File: config.mk
export PLATFORM = ihp-sg13g2
export DESIGN_NAME = rx_token_decoder
export DESIGN_NICKNAME = d
export VERILOG_FILES = /design/src/rtl/rx_pkg.sv /design/src/rtl/rx_fifo.sv /design/src/rtl/rx_token_decoder.sv
export SDC_FILE = /design/constraint.sdc
export NUM_CORES = 1
export LEC_CHECK = 0
export ABC_AREA = 1
export BUFFER_PORTS_ARGS = -buffer_cell sg13g2_buf_4
export CORE_UTILIZATION = 64
export CTS_CLUSTER_SIZE = 6
export DETAILED_ROUTE_END_ITERATION = 12
export GPL_TIMING_DRIVEN = 0
export PLACE_DENSITY = 0.86
export SYNTH_ARGS = -nofsm -noshare
export SYNTH_HDL_FRONTEND = slang
export SYNTH_SLANG_ARGS = --single-unit
File: constraint.sdc
create_clock -name rxClk -period 2.45 [get_ports rxClk]
set_input_delay 0.3675 -clock rxClk [delete_from_list [all_inputs] [get_ports rxClk]]
set_output_delay 0.3675 -clock rxClk [all_outputs]
set_load 0.005 [all_outputs]
File: src/rtl/rx_pkg.sv
// Shared constants for the receive character decoder: control codes and FIFO marker words.
package rx_pkg;

  localparam logic [1:0] CC_FCT = 2'b00;
  localparam logic [1:0] CC_EOP = 2'b01;
  localparam logic [1:0] CC_EEP = 2'b10;
  localparam logic [1:0] CC_ESC = 2'b11;

  localparam logic [8:0] MARK_EOP = 9'h100;
  localparam logic [8:0] MARK_EEP = 9'h101;

  typedef enum logic {
    ST_NORMAL   = 1'b0,
    ST_ESC_PEND = 1'b1
  } dec_state_e;

endpackage

File: src/rtl/rx_fifo.sv
// Show-ahead circular FIFO of 9-bit entries; a write into a full FIFO is accepted only with a same-cycle pop.
module rx_fifo #(
  parameter int DEPTH_LOG2 = 3
) (
  input  logic       clk_i,
  input  logic       srst_i,
  input  logic       wr_en_i,
  input  logic [8:0] wr_data_i,
  output logic       full_o,
  input  logic       rd_en_i,
  output logic [8:0] rd_data_o,
  output logic       rd_valid_o
);

  localparam int DEPTH = 1 << DEPTH_LOG2;
  localparam logic [DEPTH_LOG2:0] DEPTH_CNT = DEPTH_LOG2'(0) + (DEPTH_LOG2+1)'(DEPTH);

  logic [8:0]            mem_q [DEPTH];
  logic [DEPTH_LOG2-1:0] wr_ptr_q, wr_ptr_d;
  logic [DEPTH_LOG2-1:0] rd_ptr_q, rd_ptr_d;
  logic [DEPTH_LOG2:0]   count_q, count_d;
  logic                  empty;
  logic                  pop;
  logic                  push;

  assign empty      = (count_q == '0);
  assign full_o     = (count_q == DEPTH_CNT);
  assign pop        = rd_en_i && !empty;
  assign push       = wr_en_i && (!full_o || pop);
  assign rd_valid_o = !empty;
  // Head is forced to zero while empty so the output is defined out of reset.
  assign rd_data_o  = empty ? 9'h000 : mem_q[rd_ptr_q];

  always_comb begin
    wr_ptr_d = wr_ptr_q;
    rd_ptr_d = rd_ptr_q;
    count_d  = count_q;
    if (push) wr_ptr_d = wr_ptr_q + 1'b1;
    if (pop)  rd_ptr_d = rd_ptr_q + 1'b1;
    case ({push, pop})
      2'b10:   count_d = count_q + 1'b1;
      2'b01:   count_d = count_q - 1'b1;
      default: count_d = count_q;
    endcase
  end

  always_ff @(posedge clk_i) begin
    if (srst_i) begin
      wr_ptr_q <= '0;
      rd_ptr_q <= '0;
      count_q  <= '0;
    end else begin
      wr_ptr_q <= wr_ptr_d;
      rd_ptr_q <= rd_ptr_d;
      count_q  <= count_d;
    end
  end

  always_ff @(posedge clk_i) begin
    if (push) mem_q[wr_ptr_q] <= wr_data_i;
  end

endmodule

File: src/rtl/rx_token_decoder.sv
// Resolves ESC sequences into link tokens and queues data bytes and packet markers for the packet layer.
module rx_token_decoder
  import rx_pkg::*;
#(
  parameter int DEPTH_LOG2 = 3
) (
  input  logic       rxClk,
  input  logic       rxReset,
  input  logic [7:0] q,
  input  logic       nchar,
  input  logic       lchar,
  input  logic       parityError,
  output logic       gotNull,
  output logic       gotFct,
  output logic       gotTime,
  output logic [7:0] timeOut,
  output logic       escError,
  output logic       parErr,
  output logic       overflow,
  output logic [8:0] rdData,
  output logic       rdValid,
  input  logic       rdReady
);

  dec_state_e state_q, state_d;
  logic       got_null_q, got_null_d;
  logic       got_fct_q, got_fct_d;
  logic       got_time_q, got_time_d;
  logic       esc_error_q, esc_error_d;
  logic       par_err_q, par_err_d;
  logic       overflow_q, overflow_d;
  logic [7:0] time_q, time_d;
  logic       fifo_wr;
  logic [8:0] fifo_wdata;
  logic       fifo_full;
  logic       bad_char;

  // Both strobes at once cannot be a legal character, so it is handled as a parity failure.
  assign bad_char = parityError || (nchar && lchar);

  always_comb begin
    state_d     = state_q;
    got_null_d  = 1'b0;
    got_fct_d   = 1'b0;
    got_time_d  = 1'b0;
    esc_error_d = 1'b0;
    par_err_d   = 1'b0;
    time_d      = time_q;
    fifo_wr     = 1'b0;
    fifo_wdata  = {1'b0, q};
    if (bad_char) begin
      par_err_d = 1'b1;
      state_d   = ST_NORMAL;
    end else if (nchar) begin
      if (state_q == ST_ESC_PEND) begin
        got_time_d = 1'b1;
        time_d     = q;
        state_d    = ST_NORMAL;
      end else begin
        fifo_wr = 1'b1;
      end
    end else if (lchar) begin
      if (state_q == ST_ESC_PEND) begin
        if (q[1:0] == CC_FCT) got_null_d = 1'b1;
        else                  esc_error_d = 1'b1;
        state_d = ST_NORMAL;
      end else begin
        case (q[1:0])
          CC_FCT: got_fct_d = 1'b1;
          CC_EOP: begin fifo_wr = 1'b1; fifo_wdata = MARK_EOP; end
          CC_EEP: begin fifo_wr = 1'b1; fifo_wdata = MARK_EEP; end
          default: state_d = ST_ESC_PEND;
        endcase
      end
    end
  end

  assign overflow_d = fifo_wr && fifo_full && !(rdReady && rdValid);

  always_ff @(posedge rxClk) begin
    if (rxReset) begin
      state_q     <= ST_NORMAL;
      got_null_q  <= 1'b0;
      got_fct_q   <= 1'b0;
      got_time_q  <= 1'b0;
      esc_error_q <= 1'b0;
      par_err_q   <= 1'b0;
      overflow_q  <= 1'b0;
      time_q      <= 8'h00;
    end else begin
      state_q     <= state_d;
      got_null_q  <= got_null_d;
      got_fct_q   <= got_fct_d;
      got_time_q  <= got_time_d;
      esc_error_q <= esc_error_d;
      par_err_q   <= par_err_d;
      overflow_q  <= overflow_d;
      time_q      <= time_d;
    end
  end

  assign gotNull  = got_null_q;
  assign gotFct   = got_fct_q;
  assign gotTime  = got_time_q;
  assign escError = esc_error_q;
  assign parErr   = par_err_q;
  assign overflow = overflow_q;
  assign timeOut  = time_q;

  rx_fifo #(
    .DEPTH_LOG2(DEPTH_LOG2)
  ) u_fifo (
    .clk_i      (rxClk),
    .srst_i     (rxReset),
    .wr_en_i    (fifo_wr),
    .wr_data_i  (fifo_wdata),
    .full_o     (fifo_full),
    .rd_en_i    (rdReady),
    .rd_data_o  (rdData),
    .rd_valid_o (rdValid)
  );

endmodule

==> results of run 1 <==
==> layout by cell type, fill, tap and decap left out <==
| cell type | instances |
|---|---|
| a21oi_2 | 3 |
| nand2_2 | 8 |
| nor4_1 | 2 |
| nor2b_2 | 7 |
| o21ai_1 | 69 |
| nor2b_1 | 6 |
| xnor2_1 | 3 |
| a21oi_1 | 90 |
| a221oi_1 | 1 |
| inv_4 | 1 |
| inv_1 | 67 |
| xor2_1 | 1 |
| nand3_1 | 6 |
| nand2b_1 | 10 |
| nand2_1 | 38 |
| nand2b_2 | 1 |
| nor2_2 | 10 |
| nor3_1 | 8 |
| mux2_1 | 11 |
| nor2_1 | 67 |
| tiehi | 100 |
| buf_4 | 37 |
| buf_1 | 48 |
| a22oi_1 | 9 |
| buf_16 | 1 |
| buf_2 | 3 |
| buf_8 | 31 |
| dfrbpq_1 | 100 |
==> cell type report <==
class                      count  area [sq um]  share of cell area, %
tie                          100         725.8                  6.658
sequential                   100          4899                  44.94
multi-input combinational    350          3211                  29.46
inverter                      56         310.3                  2.846
buffer                        36         549.8                  5.043
timing repair buffer          67         747.5                  6.858
clock buffer                  17         391.9                  3.595
clock inverter                12         65.32                 0.5992
==> metrics by stage <==
| step | area (sq um) | utilization, % | worst slack, ns | total power (W) | hold slack (ns) |
|---|---|---|---|---|---|
| after floorplan | 9696 | - | 1.082 | 0.002893 | 0.2565 |
| after global placement | 10220 | 76.31 | 0.8169 | 0.003150 | 0.2691 |
| after detailed placement | 10440 | 77.99 | 0.3190 | 0.003199 | 0.2880 |
| after CTS | 10900 | 81.41 | 0.4128 | 0.004116 | 0.1812 |
| after global routing | 10900 | 81.41 | 0.2739 | 0.004277 | 0.1761 |
| final | 10900 | 81.41 | 0.4156 | 0.004112 | 0.1994 |
==> logic make-up after synthesis <==
kind of cell,synth area share (%)
mux,2.223
xor+xnor,0.6468
flops,54.57
compound gates,17.80
other cells,0.08084
simple gates,15.10
buf+inv,9.580
==> critical path, stage by stage, from the launching register on <==
cell,delay (ns)
dfrbpq_1,0.22
inv_1,0.13
buf_1,0.13
buf_1,0.17
buf_1,0.14
buf_1,0.18
a22oi_1,0.10
a21oi_1,0.13
buf_4,0.13
==> registers in the layout (all words and copies together) (netlist names), named ones only <==
signal,flops
gotTime,1
u_fifo.mem_q,72
state_q,1
parErr,1
timeOut,8
gotFct,1
overflow,1
escError,1
u_fifo.rd_ptr_q,3
u_fifo.wr_ptr_q,3
u_fifo.count_q,4
gotNull,1
==> routing by layer <==
metal   share of wire, %  track usage [%]  vias to the layer above
Metal2                52            27.41                     1886
Metal5              0.16                0                        -
Metal3                42            15.53                      151
Metal1                 -                -                     2148
Metal4               5.3           0.3871                        4
==> power by group <==
part	total [W]	internal, W	switching, W
registers	0.00247	0.00242	0.0000543
clock network	0.000923	0.000508	0.000416
logic	0.000719	0.000304	0.000414
total	0.00411	0.00323	0.000884
==> worst paths after layout <==
| check | slack, ns | startpoint | cells after the start | to |
|---|---|---|---|---|
| worst max-delay path | 0.42 | register | 8 | rdData[3] |
| worst min-delay path | 0.20 | lchar | 3 | gotNull |
| worst max register to register | 0.55 | state_q | 13 | u_fifo.mem_q[1][7] |
| worst min register to register | 0.30 | timeOut[2] | 2 | timeOut[2] |
==> results.cfg, run 1 <==
[routing]
metal3_length_microns = 7386
drt-vias-per-instance = 5.676
num_vias = 4189
drt_first_pass_iters = 4
drc_errors = 0
wl_metal4_microns = 919
wirelength_metal2_microns = 9062
avgRoutedWirePerCell_microns = 23.57
antenna_left = 0
initialDrtViolationCount = 318
wl_microns = 17400

[clock_tree]
numCtsBuffers = 17
tritoncts = built
hold_buffers = 0
clkSinkCount = 100
cts_setup_buffers = 0
clk_pin_slew_ns = 0.04
cts_max_path_buffers = 2
ctsResizeCount = 0
clk_latency_ns = 0.34
cts_root_buffer = buf_4
cts-htree-levels = 4

[die]
ios = 38
die_width_microns = 153.4
tap_cells = 0
core.rowCount = 30
die_y_microns = 153.4
start_util_pct = 67.05
die_area_sq_um = 23540
core_sq_um = 13390

[synth]
ys_warn_count = 1
seq_area_frac_synth_pct = 54.57
ys_seq_elements = 100
synth_top_flop_cell = dfrbpq_1
synth_common_cells = dfrbpq_1 (100), a21oi_1 (90), o21ai_1 (69)
synth_top_area_share_pct = 54.57
syn-mean-instance-area_sq_um = 16.53
yosysMostFrequentCell = dfrbpq_1
postSynthCellCount = 543
netlist-cell-type-count = 27
netlist_area_sq_um = 8978
synth_top_cell_by_area = dfrbpq_1
yosys-top-cells-area = dfrbpq_1 (55%), a21oi_1 (9.1%), o21ai_1 (7.0%), nor2_1 (5.4%), buf_8 (3.9%)

[run]
drv_cap = 0

[sta]
fin_crit_sh_pct = 83.04
worst_pin_slew_ns = 0.3900
maxSlewHeadroom_pct = 84.45
slew_viol_final = 0
finClkSkew_ns = 0.002157
fin_crit_ns = 2.034
setup_tns_ns = 0
drv_fanout = 1
clock.fmax_ghz = 0.4915
rsz0062_at_grt = no
hold_viol = 0
setup_viol = 0

[status]
outcome = finished with violations
violations = fanout limit

[critical_path]
critical_path_class = register to output port
critPathArrivalTime_ns = 1.67
cp_data_required_time_ns = 2.08
cp-end-kind = output port
path_max_fanout = 8
critPathLaunchType = register

[place]
dp.cells = 709
hpwlAfterDp_microns = 13790
io_buffers = 36
place_congestion = 0.4945

[final_layout]
fillers = 552
drive_above_1_share_pct = 13.82
num_antenna_cells = 0
instances_no_fill = 738
syn_to_final_growth_pct = 21.42
fin_nets = 742

[grt]
grt_pass1_wl_microns = 27980
grt_usage_pct = 10.46
grt_antenna_before_repair = 0
grt_pass1_vias = 4253
grt_start_max_net_pins = 17
overflow = 0

[worst_hold_path]
hold_path.class = input pin to register

[power]
leakagePower_nw = 226.9
power_density_nw_per_um2 = 377.2
peakVddDrop_mv = 3.575
No activity file was read; power rests on OpenSTA's default activity.
==> run 2, diff against run 1 <==
--- a/config.mk
+++ b/config.mk
@@ -7,11 +7,11 @@
 export LEC_CHECK = 0
 export ABC_AREA = 1
 export BUFFER_PORTS_ARGS = -buffer_cell sg13g2_buf_4
-export CORE_UTILIZATION = 64
+export CORE_UTILIZATION = 59
 export CTS_CLUSTER_SIZE = 6
 export DETAILED_ROUTE_END_ITERATION = 12
 export GPL_TIMING_DRIVEN = 0
-export PLACE_DENSITY = 0.86
+export PLACE_DENSITY = 0.8
 export SYNTH_ARGS = -nofsm -noshare
 export SYNTH_HDL_FRONTEND = slang
 export SYNTH_SLANG_ARGS = --single-unit
==> constraint.sdc (replaced) <==
create_clock -name rxClk -period 1.99 [get_ports rxClk]
set_input_delay 0.2985 -clock rxClk [delete_from_list [all_inputs] [get_ports rxClk]]
set_output_delay 0.2985 -clock rxClk [all_outputs]
set_load 0.005 [all_outputs]
==> run 2 against run 1 <==
The flow still finishes with violations (fanout limit). Non-clock buffer count unchanged. Sequential power grew 23%. Global-route usage fell by 0.30 points. Power rose by 24%. Utilization fell by 7.9 points. Clock skew grew 0.0032 ns. Largest cell class unchanged.
==> results.cfg, run 2 (synthesized netlist as in run 1, its figures left out) <==
[status]
outcome = finished with violations
violations = fanout limit

[sta]
finClkSkew_ns = 0.005365
drv_fanout = 1
maxSlewHeadroom_pct = 83.16
hold_viol = 0
setup_viol = 0
fin_crit_sh_pct = 94.87
slew_viol_final = 0
worst_pin_slew_ns = 0.4222
rsz0062_at_grt = no
fin_crit_ns = 1.888
clock.fmax_ghz = 0.5297

[power]
seqPwrFrac_pct = 59.7
p_sw_share_pct = 21.78
peakVddDrop_mv = 11.95
leakagePower_nw = 314.3
combPwrFrac_pct = 18.0
power_w = 0.005088
power_density_nw_per_um2 = 465.7
internal-power_w = 0.003980
switchingPower_w = 0.001108
p_clk_share_pct = 22.3

[routing]
avgRoutedWirePerCell_microns = 23.86
num_vias = 4140
drc_errors = 0
initialDrtViolationCount = 337
drt-vias-per-instance = 5.610
antenna_left = 0
wl_microns = 17610
drt_first_pass_iters = 5

[die]
die_area_sq_um = 25080
die_width_microns = 158.4
core.rowCount = 32
start_util_pct = 60.40
tap_cells = 0
die_y_microns = 158.4
core_sq_um = 14860
ios = 38

[final_layout]
top_register = u_fifo.mem_q
syn_to_final_growth_pct = 21.71
drive_above_1_share_pct = 15.45
fin_nets = 742
largest_register_ffs = 72
fin_area_sq_um = 10930
instances_no_fill = 738
utilization_pct = 73.51
num_antenna_cells = 0
final_cell_mix = dfrbpq_1 (100), tiehi (100), a21oi_1 (89)

[clock_tree]
clkSinkCount = 100
cts_root_buffer = buf_4
clk_pin_slew_ns = 0.04
cts-htree-levels = 4
tritoncts = built
cts_max_path_buffers = 2
numCtsBuffers = 17
clk_latency_ns = 0.34
cts_setup_buffers = 0
hold_buffers = 0
ctsResizeCount = 1

[worst_hold_path]
hold_path.class = input pin to register

[critical_path]
critPathLaunchType = register
cp-end-kind = output port
critical_path_class = register to output port
cp_data_required_time_ns = 1.69
critPathArrivalTime_ns = 1.59
path_max_fanout = 8

[run]
drv_cap = 0

[place]
dp.cells = 709
place_congestion = 0.5018
dpl_cell_area_sq_um = 10440
hpwlAfterDp_microns = 13630
io_buffers = 36

[grt]
overflow = 0
grt_antenna_before_repair = 0
grt_start_max_net_pins = 17
grt_pass1_wl_microns = 28230
grt_pass1_vias = 4278
grt_usage_pct = 10.16
## run 2: changes by cell type in the layout (fill, tap and decap cells not counted)
cell,delta
a21oi_1,-1
inv_1,-2
a21oi_2,+1
buf_2,+9
inv_2,+2
buf_1,-9
## run 2: per-stage QoR
step	setup TNS (ns)	hold slack (ns)	setup WS, ns
after floorplan	0	0.2565	0.6915
after global placement	0	0.2740	0.4022
after detailed placement	-0.6094	0.2872	-0.06055
after CTS	0	0.1190	0.03355
after global routing	0	0.1084	0.009298
final	0	0.1335	0.1020
## run 2: worst max-delay path: stages, from the launching register on
cell and delay, ns:
dfrbpq_1 0.17, buf_1 0.11, buf_1 0.14, buf_1 0.20, nor2_1 0.09, o21ai_1 0.17
o21ai_1 0.09, a21oi_1 0.14, buf_4 0.14
## run 2: path summary, 6_finish.rpt
check                  start                 end  slack, ns  cells past startpoint
setup / recovery    register           rdData[4]       0.10                      8
hold / removal         lchar            escError       0.13                      3
setup reg to reg     state_q  u_fifo.mem_q[1][7]       0.18                     13
hold reg to reg   timeOut[3]          timeOut[3]       0.30                      2
## run 2: area by class of cell
class	instances	area (sq um)
plain buffers	36	549.8
clock buffers	17	391.9
clock inverters	12	65.32
fillers	686	3937
inverters	56	313.9
multi-input cells	350	3217
flip-flops and latches	100	4899
tie cells	100	725.8
repair buffers	67	763.9
## run 2: routing by layer
metal   wire (microns)  part of all wire (%)  up-vias  track usage, %
Metal4             811                   4.6        0          0.6964
Metal3            7396                    42      131           14.59
Metal1               -                     -     2146               -
Metal2            9401                    53     1863           26.83
Metal5               0                     0        -               0
## run 2: power by group through the flow
| stage | sequential [W] | combinational [W] | clock, W |
|---|---|---|---|
| global route | 0.00305 | 0.00101 | 0.00123 |
| detailed placement | 0.00307 | 0.000885 | 0 |
| finish | 0.00304 | 0.000915 | 0.00114 |
| global placement | 0.00306 | 0.000832 | 0 |
| CTS | 0.00304 | 0.000894 | 0.00115 |
| floorplan | 0.00304 | 0.000519 | 0 |
